==> src/rtl/drfa_pkg.sv <==
// Shared encodings and widths for the register-bank arbiter slice.
package drfa_pkg;

  localparam int REG_W = 8;
  localparam int SEL_W = 3;

  typedef enum logic [1:0] {
    OP_READ     = 2'b00,
    OP_READ_IND = 2'b01,
    OP_WRITE    = 2'b10,
    OP_SWAP     = 2'b11
  } op_e;

  typedef enum logic [2:0] {
    ST_IDLE,
    ST_READ,
    ST_WRITE,
    ST_SWAP_A,
    ST_SWAP_B,
    ST_SWAP_C,
    ST_DONE
  } state_e;

  // First sequencer state for a freshly accepted operation.
  function automatic state_e entry_state(input op_e op);
    case (op)
      OP_READ, OP_READ_IND: entry_state = ST_READ;
      OP_WRITE:             entry_state = ST_WRITE;
      default:              entry_state = ST_SWAP_A;
    endcase
  endfunction

endpackage

==> src/rtl/reg_bank_arbiter_if.sv <==
// Requester-side handshake bundle: two ports of request/operands plus shared result.
interface reg_bank_arbiter_if;
  import drfa_pkg::*;

  logic             req0, req1;
  op_e              op0, op1;
  logic [SEL_W-1:0] rx0, rx1, ry0, ry1;
  logic [REG_W-1:0] wdata0, wdata1;
  logic             gnt0, gnt1;
  logic             done0, done1;
  logic [REG_W-1:0] rdata;

  modport master (
    output req0, req1, op0, op1, rx0, rx1, ry0, ry1, wdata0, wdata1,
    input  gnt0, gnt1, done0, done1, rdata
  );

  modport slave (
    input  req0, req1, op0, op1, rx0, rx1, ry0, ry1, wdata0, wdata1,
    output gnt0, gnt1, done0, done1, rdata
  );

endinterface

==> src/rtl/rr_arbiter2.sv <==
// Two-request round-robin arbiter; the pointer moves only when a grant is taken.
module rr_arbiter2 (
  input  logic       clk,
  input  logic       rst_n,
  input  logic [1:0] req,
  input  logic       advance,
  output logic [1:0] win
);

  logic last;

  always_comb begin
    win = req;
    if (req == 2'b11) win = last ? 2'b01 : 2'b10;
  end

  // Reset to port 1 so port 0 wins the first contested round.
  always_ff @(posedge clk or negedge rst_n) begin
    if (!rst_n) begin
      last <= 1'b1;
    end else if (advance && (|req)) begin
      last <= win[1];
    end
  end

endmodule

==> src/rtl/reg_bank_arbiter.sv <==
// Sequencer in front of the 8x8 register bank: arbitrates two requesters and
// expands each granted op into registered bank enable/select/data cycles.
module reg_bank_arbiter
  import drfa_pkg::*;
(
  input  logic              clk,
  input  logic              rst_n,
  reg_bank_arbiter_if.slave req_if,
  output logic              bank_read_en,
  output logic              bank_write_en,
  output logic              bank_indirect_en,
  output logic [SEL_W-1:0]  bank_rx_sel,
  output logic [SEL_W-1:0]  bank_ry_sel,
  output logic [REG_W-1:0]  bank_wdata,
  input  logic [REG_W-1:0]  bank_bus_data,
  input  logic [REG_W-1:0]  bank_rx_data,
  input  logic [REG_W-1:0]  bank_ry_data
);

  state_e           state;
  logic             port_q;
  logic [SEL_W-1:0] rx_q, ry_q;
  logic [REG_W-1:0] wdata_q, tx;
  logic [1:0]       gnt_q, done_q;
  logic [REG_W-1:0] rdata_q;

  logic [1:0]       win;
  op_e              sel_op;
  logic [SEL_W-1:0] sel_rx, sel_ry;
  logic [REG_W-1:0] sel_wdata;

  rr_arbiter2 u_arb (
    .clk     (clk),
    .rst_n   (rst_n),
    .req     ({req_if.req1, req_if.req0}),
    .advance (state == ST_IDLE),
    .win     (win)
  );

  always_comb begin
    sel_op    = win[1] ? req_if.op1    : req_if.op0;
    sel_rx    = win[1] ? req_if.rx1    : req_if.rx0;
    sel_ry    = win[1] ? req_if.ry1    : req_if.ry0;
    sel_wdata = win[1] ? req_if.wdata1 : req_if.wdata0;
  end

  // Bank controls are loaded on the edge that enters each state so they line
  // up with it; done is raised on the edge leaving DONE, i.e. in the IDLE gap.
  always_ff @(posedge clk or negedge rst_n) begin
    if (!rst_n) begin
      state            <= ST_IDLE;
      port_q           <= 1'b0;
      rx_q             <= '0;
      ry_q             <= '0;
      wdata_q          <= '0;
      tx               <= '0;
      gnt_q            <= 2'b00;
      done_q           <= 2'b00;
      rdata_q          <= '0;
      bank_read_en     <= 1'b0;
      bank_write_en    <= 1'b0;
      bank_indirect_en <= 1'b0;
      bank_rx_sel      <= '0;
      bank_ry_sel      <= '0;
      bank_wdata       <= '0;
    end else begin
      gnt_q            <= 2'b00;
      done_q           <= 2'b00;
      bank_read_en     <= 1'b0;
      bank_write_en    <= 1'b0;
      bank_indirect_en <= 1'b0;
      unique case (state)
        ST_IDLE: begin
          if (|win) begin
            port_q  <= win[1];
            rx_q    <= sel_rx;
            ry_q    <= sel_ry;
            wdata_q <= sel_wdata;
            gnt_q   <= win;
            state   <= entry_state(sel_op);
            case (sel_op)
              OP_READ, OP_READ_IND: begin
                bank_read_en     <= 1'b1;
                bank_indirect_en <= (sel_op == OP_READ_IND);
                bank_ry_sel      <= sel_ry;
              end
              OP_WRITE: begin
                bank_write_en <= 1'b1;
                bank_rx_sel   <= sel_rx;
                bank_wdata    <= sel_wdata;
              end
              OP_SWAP: begin
                bank_rx_sel <= sel_rx;
                bank_ry_sel <= sel_ry;
              end
            endcase
          end
        end
        ST_READ: begin
          rdata_q <= bank_bus_data;
          state   <= ST_DONE;
        end
        ST_WRITE: begin
          rdata_q <= wdata_q;
          state   <= ST_DONE;
        end
        // bank_wdata doubles as the ty temporary: it is written straight into rx.
        ST_SWAP_A: begin
          tx            <= bank_rx_data;
          bank_wdata    <= bank_ry_data;
          bank_write_en <= 1'b1;
          bank_rx_sel   <= rx_q;
          state         <= ST_SWAP_B;
        end
        ST_SWAP_B: begin
          bank_wdata    <= tx;
          bank_write_en <= 1'b1;
          bank_rx_sel   <= ry_q;
          state         <= ST_SWAP_C;
        end
        ST_SWAP_C: begin
          rdata_q <= tx;
          state   <= ST_DONE;
        end
        ST_DONE: begin
          done_q <= port_q ? 2'b10 : 2'b01;
          state  <= ST_IDLE;
        end
        default: state <= ST_IDLE;
      endcase
    end
  end

  assign req_if.gnt0  = gnt_q[0];
  assign req_if.gnt1  = gnt_q[1];
  assign req_if.done0 = done_q[0];
  assign req_if.done1 = done_q[1];
  assign req_if.rdata = rdata_q;

endmodule

==> src/flat_wrapper.sv <==
// flat-port wrapper written by rule: the top's interface ports become plain ports
module reg_bank_arbiter_flat import drfa_pkg::*;
  (clk, rst_n, bank_read_en, bank_write_en, bank_indirect_en, bank_rx_sel, bank_ry_sel, bank_wdata, bank_bus_data, bank_rx_data, bank_ry_data, req_if_req0, req_if_req1, req_if_op0, req_if_op1, req_if_rx0, req_if_rx1, req_if_ry0, req_if_ry1, req_if_wdata0, req_if_wdata1, req_if_gnt0, req_if_gnt1, req_if_done0, req_if_done1, req_if_rdata);
  reg_bank_arbiter_if req_if_i ();
  input  logic clk;
  input  logic rst_n;
  output logic bank_read_en;
  output logic bank_write_en;
  output logic bank_indirect_en;
  output logic [SEL_W-1:0] bank_rx_sel;
  output logic [SEL_W-1:0] bank_ry_sel;
  output logic [REG_W-1:0] bank_wdata;
  input  logic [REG_W-1:0] bank_bus_data;
  input  logic [REG_W-1:0] bank_rx_data;
  input  logic [REG_W-1:0] bank_ry_data;
  input wire logic [$bits(req_if_i.req0)-1:0] req_if_req0;
  input wire logic [$bits(req_if_i.req1)-1:0] req_if_req1;
  input wire logic [$bits(req_if_i.op0)-1:0] req_if_op0;
  input wire logic [$bits(req_if_i.op1)-1:0] req_if_op1;
  input wire logic [$bits(req_if_i.rx0)-1:0] req_if_rx0;
  input wire logic [$bits(req_if_i.rx1)-1:0] req_if_rx1;
  input wire logic [$bits(req_if_i.ry0)-1:0] req_if_ry0;
  input wire logic [$bits(req_if_i.ry1)-1:0] req_if_ry1;
  input wire logic [$bits(req_if_i.wdata0)-1:0] req_if_wdata0;
  input wire logic [$bits(req_if_i.wdata1)-1:0] req_if_wdata1;
  output wire logic [$bits(req_if_i.gnt0)-1:0] req_if_gnt0;
  output wire logic [$bits(req_if_i.gnt1)-1:0] req_if_gnt1;
  output wire logic [$bits(req_if_i.done0)-1:0] req_if_done0;
  output wire logic [$bits(req_if_i.done1)-1:0] req_if_done1;
  output wire logic [$bits(req_if_i.rdata)-1:0] req_if_rdata;
  assign req_if_i.req0 = req_if_req0;
  assign req_if_i.req1 = req_if_req1;
  assign req_if_i.op0 = req_if_op0;
  assign req_if_i.op1 = req_if_op1;
  assign req_if_i.rx0 = req_if_rx0;
  assign req_if_i.rx1 = req_if_rx1;
  assign req_if_i.ry0 = req_if_ry0;
  assign req_if_i.ry1 = req_if_ry1;
  assign req_if_i.wdata0 = req_if_wdata0;
  assign req_if_i.wdata1 = req_if_wdata1;
  assign req_if_gnt0 = req_if_i.gnt0;
  assign req_if_gnt1 = req_if_i.gnt1;
  assign req_if_done0 = req_if_i.done0;
  assign req_if_done1 = req_if_i.done1;
  assign req_if_rdata = req_if_i.rdata;
  reg_bank_arbiter u_core (.clk(clk), .rst_n(rst_n), .req_if(req_if_i), .bank_read_en(bank_read_en), .bank_write_en(bank_write_en), .bank_indirect_en(bank_indirect_en), .bank_rx_sel(bank_rx_sel), .bank_ry_sel(bank_ry_sel), .bank_wdata(bank_wdata), .bank_bus_data(bank_bus_data), .bank_rx_data(bank_rx_data), .bank_ry_data(bank_ry_data));
endmodule
==> config.mk <==
export PLATFORM = asap7
export DESIGN_NAME = reg_bank_arbiter_flat
export DESIGN_NICKNAME = d
export VERILOG_FILES = /design/src/rtl/drfa_pkg.sv /design/src/rtl/reg_bank_arbiter_if.sv /design/src/rtl/rr_arbiter2.sv /design/src/rtl/reg_bank_arbiter.sv /design/src/flat_wrapper.sv
export SDC_FILE = /design/constraint.sdc
export NUM_CORES = 1
export LEC_CHECK = 0
export BUFFER_PORTS_ARGS = -buffer_cell BUFx2_ASAP7_75t_R
export CORE_MARGIN = 1
export CORE_UTILIZATION = 30
export CORNER = TC
export DETAILED_ROUTE_END_ITERATION = 10
export GPL_TIMING_DRIVEN = 0
export PLACE_DENSITY = 0.49
export SLEW_MARGIN = 10
export SYNTH_ARGS = -nofsm -noshare
export SYNTH_HDL_FRONTEND = slang
export SYNTH_SLANG_ARGS = --single-unit
==> constraint.sdc <==
# times in ps, capacitances in fF
create_clock -name clk -period 370 [get_ports clk]
set_input_delay 37 -clock clk [delete_from_list [all_inputs] [get_ports clk]]
set_output_delay 37 -clock clk [all_outputs]
set_load 2 [all_outputs]
==> results.md, run 1 <==
- DRT Wirelength: 1110 um
- Via count: 3379
- Max-slew violation count: 0
- Comb pwr share: 0.533
- Endpoints failing setup: 0
- Die ar.: 196 um^2
- GRT overflow: 0
- Post-synth top flop: DFFASRHQNx1
- Crit Path Max Fanout: 10
- Leak: 37.6 nW
- GP Congestion: 0.544
- Fin Clk Skew: 3.76 ps
- Library cells used by synthesis: 26
- Setup crit end kind: flop
- Seq pwr share: 0.358
- Worst VDD drop: 3.22 mV
- Fraction of layout cells with a size suffix above 1: 0.409
- Initial Util: 0.305
- Layout Area Growth over Synthesis: 32.1%
- Die height: 14.0 um
- Clock buffer depth: 2
- Net Switching: 403 uW
- Worst-Skew Late Latency: 61 ps
- Power per cell area: 18400 nW/um^2
- Most common cell after layout, fill and taps aside: BUFx2
- Number of DRC markers in iteration 0: 93
- CP top delay family: flip-flops
- Reg clk slew, reported paths: 31 ps
- Cell Chain, Critical Path: INVx3 -> OR3x1 -> AND2x2 -> AO32x1 -> BUFx6f -> BUFx12f -> NAND2x2 -> OA21x2
- Synth warnings: 1
- Number of fillers in the final layout: 785
- Internal: 645 uW
- Synth Register Bits: 56
- Mean post-synth cell area: 0.141 um^2
- Vias per cell: 6.07
- Final #Nets: 528
- Die width: 14.0 um
- TritonCTS clock tree: built
- Clk pwr share: 0.109
- RSZ-0062 raised after global routing: false
- Total track usage: 0.0703
- Seq/Total Area, Yosys: 0.492
- CTS root buffer: BUFx4
- Status: finished clean
- Critical path depth: 8
- Drt wl/cell: 1.99 um
- Final antenna-violating net count: 0
- Post-route insts no fill: 557
- Final HPWL DP: 817 um
- Most frequent cells in the layout: BUFx2, DFFASRHQNx1, TIEHIx1
- Vias in the first global route: 3286
- Global-route wire length before repair: 1710 um
- CTS Buf Count: 5
- Crit path kind: flop to flop
- Drt first pass iters: 4
- Placed Cells: 537
- Synthesized instance count: 306
- CP max stage delay: 90 ps
- Synthesized area: 43.2 um^2
- Row count: 44
- H-tree depth: 2
- Bufs and invs on worst path: 3
- Reg2Reg Depth: 8
- Switching part of the total: 0.384
- Setup_tns: 0 ps
- Maxcap violations: 0
- Inserted Diodes: 0
- DRC: 0
- Hold Path Class: primary input to async pin
- Slew @ Worst Pin: 71.4 ps
- Min Tclk post-route: 328 ps
- Crit share post-route: 0.886
- Critical-path top delay cell: DFFASRHQNx1
- Slew headroom: 0.777
- Data arrival time of the worst path: 372 ps
- Buffers added on ports: 88
- CTS sink cnt: 56
- Final hold vios: 0
- Pin count of the biggest net entering global routing: 57
- Post-synth ARST share: 1.00
- Fmax: 3050 MHz
- WP data required: 415 ps
- I/O pins: 89
- Core region area: 142 um^2
- Startpoint Class: flop
==> power by group through the flow <==
stage          Combinational [mW]  Sequential [mW]  Clock, mW
3_3_place_gp                0.556            0.382          0
6_report                    0.559            0.375      0.114
5_1_grt                     0.591            0.381      0.122
3_5_place_dp                0.559            0.382          0
2_1_floorplan               0.445            0.370          0
4_1_cts                     0.563            0.376      0.117
==> sequential cells by signal, summed over array words and instances (netlist names), 2 cells and up <==
name                 cells
u_core.state             3
u_core.bank_wdata        8
u_core.bank_rx_sel       3
u_core.rx_q              3
u_core.gnt_q             2
u_core.done_q            2
u_core.tx                8
u_core.bank_ry_sel       3
u_core.ry_q              3
u_core.req_if.rdata      8
u_core.wdata_q           8
==> per-layer routing <==
metal	GRT usage	vias to the layer above	wire length, um
M4	0.0258	44	106
M5	0.0193	0	38
M7	0	-	0
M6	0	0	0
M1	-	1279	-
M2	0.158	1857	433
M3	0.140	199	529
==> Yosys cell counts (all sizes together) (5+ instances only) <==
cell / count / area (um^2)
DFFASRHQN: 56 / 21.2
INV: 49 / 2.22
NAND2: 37 / 3.30
AO21: 33 / 2.90
OA21: 29 / 2.96
AND2: 21 / 1.84
NOR2: 18 / 1.57
AO221: 15 / 2.19
BUF: 13 / 1.21
OA211: 12 / 1.40
OR3: 5 / 0.437
==> worst register-to-register path, stage by stage (launching register included) <==
cell and delay, ps:
DFFASRHQNx1 90, INVx3 22, OR3x1 45, AND2x2 35
AO32x1 38, BUFx6f 27, BUFx12f 25, NAND2x2 10
OA21x2 23
==> path summary, 6_finish.rpt <==
check / startpoint / end / slack (ps)
max: u_core.state[1]$_DFFE_PN0P_ / u_core.bank_wdata[5]$_DFFE_PN0P_ / 42
min: rst_n / u_core.req_if.rdata[6]$_DFFE_PN0P_ / 5
max reg2reg: u_core.state[1]$_DFFE_PN0P_ / u_core.bank_wdata[5]$_DFFE_PN0P_ / 42
min reg2reg: u_core.wdata_q[6]$_DFFE_PN0P_ / u_core.wdata_q[6]$_DFFE_PN0P_ / 69
max in group asynchronous: rst_n / u_core.u_arb.last$_DFFE_PN1P_ / 323
min in group clk: bank_rx_data[6] / u_core.tx[6]$_DFFE_PN0P_ / 9
==> layout make-up <==
class                   instances  area (um^2)  area share
multi-input cells             187         18.5       0.324
inverters                      49         2.22      0.0389
plain buffers                  13         1.21      0.0212
repair buffers                100         7.79       0.137
well taps                      88         2.57      0.0450
flip-flops and latches         56         21.2       0.372
clock buffers                   8         1.09      0.0192
tie cells                      56         2.45      0.0430
==> what timing repair did <==
action                                  CTS  global route
endpoints found under the hold margin     8             9
endpoints found under the setup margin    0             0
setup buffers                             0             0
hold buffers                              8             2
gates resized for setup                   0             0
==> cell families after synthesis <==
| family | share of synthesized area |
|---|---|
| compound gates | 0.238 |
| flops | 0.492 |
| buf+inv | 0.0794 |
| other cells | 0.00101 |
| simple gates | 0.190 |
==> stage by stage <==
step | setup slack, ps | hold WS, ps | area (um^2) | util | power (mW)
3_5_place_dp | 49.9 | 62.7 | 54.6 | 0.385 | 0.940
4_1_cts | 43.7 | 8.32 | 56.2 | 0.397 | 1.06
6_report | 42.2 | 5.21 | 57.0 | 0.402 | 1.05
2_1_floorplan | 81.1 | 10.3 | 45.6 | - | 0.814
5_1_grt | 34.4 | 6.48 | 57.0 | 0.402 | 1.09
3_3_place_gp | 50.5 | 62.4 | 54.6 | 0.385 | 0.938
Note: power is estimated with default switching activity, not from simulation.
==> inputs of run 2 (changes only) <==
Clock period 370 ps to 330 ps, I/O delays scaled along.
==> results.md, run 2 (synthesized netlist as in run 1, its figures left out) <==
- Data arrival time of the worst path: 360 ps (was 372 ps)
- CTS resizes: 0 (unchanged)
- Die width: 14.0 um (unchanged)
- Core region area: 142 um^2 (unchanged)
- Crit share post-route: 0.957 (was 0.886)
- Die ar.: 196 um^2 (unchanged)
- Status: finished clean (unchanged)
- Hold Path Class: primary input to async pin (unchanged)
- Initial Util: 0.305 (unchanged)
- Clock buffer depth: 2 (unchanged)
- Final hold vios: 0 (unchanged)
- Slew @ Worst Pin: 68.9 ps (was 71.4 ps)
- Inserted Diodes: 0 (unchanged)
- Crit path kind: flop to flop (unchanged)
- Layout Area Growth over Synthesis: 32.8% (was 32.1%)
- Slew headroom: 0.785 (was 0.777)
- Reg clk slew, reported paths: 30 ps (was 31 ps)
- Vias per cell: 6.09 (was 6.07)
- Critical-path top delay cell: DFFASRHQNx1 (unchanged)
- Worst-Skew Late Latency: 60 ps (was 61 ps)
- Total track usage: 0.0703 (unchanged)
- Startpoint Class: flop (unchanged)
- Row count: 44 (unchanged)
- DRT Wirelength: 1110 um (about the same)
- WP data required: 375 ps (was 415 ps)
- Min Tclk post-route: 316 ps (was 328 ps)
- Buffers added on ports: 88 (unchanged)
- Finished Cell Area: 57.3 um^2 (was 57.0 um^2)
- Drt wl/cell: 1.98 um (was 1.99 um)
- Endpoints failing setup: 0 (unchanged)
- M3 WL: 529 um (unchanged)
- Number of fillers in the final layout: 780 (was 785)
- Number of DRC markers in iteration 0: 98 (was 93)
- Crit Path Max Fanout: 10 (unchanged)
- Final HPWL DP: 817 um (unchanged)
- Final #Nets: 530 (was 528)
- DRC: 0 (unchanged)
- Drt first pass iters: 3 (was 4)
- Setup_tns: 0 ps (unchanged)
- Pin count of the biggest net entering global routing: 57 (unchanged)
- Via count: 3406 (was 3379)
- GP Congestion: 0.544 (unchanged)
- Global-route wire length before repair: 1710 um (unchanged)
- Placed Area: 54.6 um^2 (unchanged)
- CTS root buffer: BUFx4 (unchanged)
- CP max stage delay: 75 ps (was 90 ps)
- Worst VDD drop: 3.62 mV (was 3.22 mV)
- Fmax: 3170 MHz (was 3050 MHz)
- Vias in the first global route: 3286 (unchanged)
- Max layer used: M5 (unchanged)
- Most frequent cells in the layout: BUFx2, DFFASRHQNx1, TIEHIx1 (unchanged)
- H-tree depth: 2 (unchanged)
- TritonCTS clock tree: built (unchanged)
- RSZ-0062 raised after global routing: false (unchanged)
- Die height: 14.0 um (unchanged)
- Power per cell area: 20700 nW/um^2 (was 18400 nW/um^2)
- Max-slew violation count: 0 (unchanged)
- Fraction of layout cells with a size suffix above 1: 0.412 (was 0.409)
- Routed length on M2: 436 um (was 433 um)
- Maxcap violations: 0 (unchanged)
- Setup crit end kind: flop (unchanged)
- I/O pins: 89 (unchanged)
- Final Core Density: 0.404 (was 0.402)
- CTS Buf Count: 5 (unchanged)
- CTS sink cnt: 56 (unchanged)
- Cell Chain, Critical Path: INVx2 -> OR3x1 -> AND2x2 -> AO32x1 -> BUFx6f -> BUFx12f -> NAND2x2 -> OA21x2 (was INVx3 -> OR3x1 -> AND2x2 -> AO32x1 -> BUFx6f -> BUFx12f -> NAND2x2 -> OA21x2)
- Routed M4 length: 102 um (was 106 um)
- GRT overflow: 0 (unchanged)
- Most common cell after layout, fill and taps aside: BUFx2 (unchanged)
- Fin Clk Skew: 3.51 ps (was 3.76 ps)
- Leak: 38.0 nW (was 37.6 nW)
- Final antenna-violating net count: 0 (unchanged)
## run 2: power by group
| group | switching [mW] | internal, mW |
|---|---|---|
| clock | 0.0643 | 0.0631 |
| combinational | 0.318 | 0.325 |
| sequential | 0.0710 | 0.343 |
## run 2: layout make-up
cell class	count	area, um^2	area share
Sequential cell	56	21.2	0.370
Multi-Input combinational cell	187	18.5	0.322
Timing Repair Buffer	102	8.08	0.141
Tap cell	88	2.57	0.0448
Tie cell	56	2.45	0.0427
Inverter	49	2.22	0.0387
Buffer	13	1.21	0.0211
Clock buffer	8	1.09	0.0191
## run 2: layer usage
layer | up-vias | track usage
M1 | 1283 | -
M3 | 190 | 0.140
M2 | 1891 | 0.158
M4 | 42 | 0.0258
M5 | 0 | 0.0193
M7 | - | 0
M6 | 0 | 0
## run 2: critical path: cells and delay by family, from the launching register on
kind	cells	cell delay [ps]
buffers and inverters	3	66
flip-flops	1	75
AO/OA/AOI/OAI	2	60
AND/OR/NAND/NOR	3	94
## run 2: final timing paths
path	to	cells after the start	slack [ps]	start
min in group clk	u_core.bank_indirect_en$_DFF_PN0_	4	5	req_if_op0[0]
setup / recovery	u_core.bank_wdata[5]$_DFFE_PN0P_	8	14	u_core.state[2]$_DFFE_PN0P_
max in group asynchronous	u_core.u_arb.last$_DFFE_PN1P_	3	286	rst_n
hold reg to reg	u_core.bank_wdata[1]$_DFFE_PN0P_	2	69	u_core.bank_wdata[1]$_DFFE_PN0P_
hold / removal	u_core.req_if.rdata[6]$_DFFE_PN0P_	3	3	rst_n
setup reg to reg	u_core.bank_wdata[5]$_DFFE_PN0P_	8	14	u_core.state[2]$_DFFE_PN0P_
## run 2: per-stage QoR
stage	std cells	hold WS, ps	power, mW	setup WS [ps]
after CTS	553	4.32	1.18	3.74
after global routing	559	2.48	1.24	7.31
after detailed placement	537	58.7	1.05	9.87
after global placement	537	58.4	1.05	10.5
final	559	3.28	1.18	14.3
after floorplan	361	6.33	0.913	41.1
## run 2: timing repair
action,CTS,global route
endpoints found under the setup margin,0,1
endpoints found under the hold margin,8,9
hold buffers,8,2
setup buffers,0,2
==> inputs of run 3 (changes only) <==
Settings changed: PLACE_DENSITY 0.49 to not set.
Clock period 330 ps to 260 ps, I/O delays scaled along.
==> results.md, run 3 (synthesized netlist as in run 1, its figures left out) <==
- Status: finished with violations (was finished clean)
- Failing checks: hold timing, setup timing
- Pin count of the biggest net entering global routing: 57 (unchanged)
- Startpoint Class: flop (unchanged)
- Multi-input logic area: 19.0 um^2 (was 18.5 um^2)
- Buffers added on ports: 88 (unchanged)
- Via count: 3471 (was 3406)
- Drt first pass iters: 4 (was 3)
- Most frequent cells in the layout: BUFx2, DFFASRHQNx1, TIEHIx1 (unchanged)
- CP max stage delay: 84 ps (was 75 ps)
- Number of DRC markers in iteration 0: 72 (was 98)
- Layout Area Growth over Synthesis: 36.0% (was 32.8%)
- Core region area: 142 um^2 (unchanged)
- Final antenna-violating net count: 0 (unchanged)
- DRC: 0 (unchanged)
- Most common cell after layout, fill and taps aside: BUFx2 (unchanged)
- GP Congestion: 0.538 (was 0.544)
- Setup crit end kind: flop (unchanged)
- Slew @ Worst Pin: 257 ps (was 68.9 ps)
- Crit Path Max Fanout: 9 (was 10)
- Max-slew violation count: 0 (unchanged)
- WP data required: 303 ps (was 375 ps)
- Final HPWL DP: 812 um (was 817 um)
- CTS Buf Count: 5 (unchanged)
- Bufs and invs on worst path: 3 (unchanged)
- Row count: 44 (unchanged)
- Die width: 14.0 um (unchanged)
- Initial Util: 0.305 (unchanged)
- Endpoints failing setup: 10 (was 0)
- Number of fillers in the final layout: 758 (was 780)
- Final hold vios: 1 (was 0)
- Vias in the first global route: 3364 (was 3286)
- Fin Clk Skew: 4.29 ps (was 3.51 ps)
- Die height: 14.0 um (unchanged)
- Slew headroom: 0.198 (was 0.785)
- Setup_tns: -153 ps (was 0 ps)
- H-tree depth: 2 (unchanged)
- CTS sink cnt: 56 (unchanged)
- Crit path kind: flop to flop (unchanged)
- Total track usage: 0.0675 (was 0.0703)
- I/O pins: 89 (unchanged)
- Critical-path top delay cell: DFFASRHQNx1 (unchanged)
- Reg area: 21.2 um^2 (unchanged)
- CP top delay family: flip-flops (was simple AND/OR/NAND/NOR gates)
- Vias per cell: 6.07 (was 6.09)
- Leak: 40.3 nW (was 38.0 nW)
- Reg2reg setup slack: -28 ps (was 14 ps)
- CTS root buffer: BUFx4 (unchanged)
- GRT overflow: 0 (unchanged)
- Data arrival time of the worst path: 331 ps (was 360 ps)
- Inserted Diodes: 0 (unchanged)
- Worst VDD drop: 6.23 mV (was 3.62 mV)
- Worst-Skew Late Latency: 59 ps (was 60 ps)
- Maxcap violations: 0 (unchanged)
- Die ar.: 196 um^2 (unchanged)
- Min Tclk post-route: 288 ps (was 316 ps)
- Worst hold slack: -0.282 ps (was 3.28 ps)
- Crit share post-route: 1.11 (was 0.957)
- Setup WS post-layout: -28.0 ps (was 14.3 ps)
- Reg clk slew, reported paths: 31 ps (was 30 ps)
- Finished Cell Area: 58.7 um^2 (was 57.3 um^2)
- DRT Wirelength: 1080 um (was 1110 um)
- Placed Area: 54.6 um^2 (unchanged)
- Drt wl/cell: 1.88 um (was 1.98 um)
- Fmax: 3470 MHz (was 3170 MHz)
- Cell Chain, Critical Path: INVx3 -> OR3x1 -> AND2x4 -> AO32x1 -> BUFx6f -> BUFx12f -> NAND2x2 -> OA21x2 (was INVx2 -> OR3x1 -> AND2x2 -> AO32x1 -> BUFx6f -> BUFx12f -> NAND2x2 -> OA21x2)
- Final #Nets: 544 (was 530)
- Clock buffer depth: 2 (unchanged)
- RSZ-0062 raised after global routing: true (was false)
- TritonCTS clock tree: built (unchanged)
- Fraction of layout cells with a size suffix above 1: 0.444 (was 0.412)
- Hold Path Class: primary input to flop (was primary input to async pin)
- Power per cell area: 26400 nW/um^2 (was 20700 nW/um^2)
- Global-route wire length before repair: 1680 um (was 1710 um)
-- run 3: metrics by stage --
stage,utilization,total power [mW],std cells,worst slack (ps)
6_report,0.414,1.55,572,-28.0
5_1_grt,0.414,1.61,572,-33.7
4_1_cts,0.405,1.52,564,-25.7
3_5_place_dp,0.385,1.33,537,-53.9
3_3_place_gp,0.385,1.33,537,-52.6
2_1_floorplan,-,1.16,361,-28.7
-- run 3: power by group --
part           total, mW  switching [mW]  internal (mW)
Sequential         0.532          0.0969          0.435
Clock              0.132          0.0790         0.0533
Combinational      0.888           0.415          0.472
-- run 3: area by class of cell --
| class | count | area share |
|---|---|---|
| clock buffers | 6 | 0.0122 |
| plain buffers | 12 | 0.0268 |
| well taps | 88 | 0.0437 |
| repair buffers | 117 | 0.151 |
| tie cells | 56 | 0.0417 |
| clock inverters | 1 | 0.00149 |
| multi-input cells | 187 | 0.323 |
| inverters | 49 | 0.0380 |
| flip-flops and latches | 56 | 0.361 |
-- run 3: worst reg2reg max path, stage delays in order (launching register included) --
cell and delay [ps]:
DFFASRHQNx1 84, INVx3 14, OR3x1 36, AND2x4 24, AO32x1 35, BUFx6f 25
BUFx12f 24, NAND2x2 9, OA21x2 23
-- run 3: timing repair --
| action | in CTS | in global routing |
|---|---|---|
| gates resized for setup | 14 | 13 |
| setup buffers | 11 | 4 |
| hold buffers | 9 | 4 |
| endpoints found under the hold margin | 9 | 4 |
| cloned | 1 | 0 |
| setup endpoints to repair | 34 | 22 |
| pin swaps | 9 | 3 |
-- run 3: routing by layer --
layer / vias to the layer above / GRT usage / wire (um)
M7: - / 0 / 0
M1: 1310 / - / -
M4: 41 / 0.0232 / 123
M5: 0 / 0.0159 / 33
M2: 1894 / 0.155 / 396
M6: 0 / 0 / 0
M3: 226 / 0.135 / 525
-- run 3: final timing paths --
| kind | from | end | depth (start not counted) |
|---|---|---|---|
| min in group asynchronous | rst_n | u_core.req_if.rdata[0]$_DFFE_PN0P_ | 1 |
| setup / recovery | u_core.state[1]$_DFFE_PN0P_ | u_core.bank_wdata[5]$_DFFE_PN0P_ | 8 |
| hold / removal | bank_rx_data[2] | u_core.tx[2]$_DFFE_PN0P_ | 3 |
| hold reg to reg | u_core.bank_wdata[2]$_DFFE_PN0P_ | u_core.bank_wdata[2]$_DFFE_PN0P_ | 2 |
| max in group asynchronous | rst_n | u_core.u_arb.last$_DFFE_PN1P_ | 1 |
| setup reg to reg | u_core.state[1]$_DFFE_PN0P_ | u_core.bank_wdata[5]$_DFFE_PN0P_ | 8 |
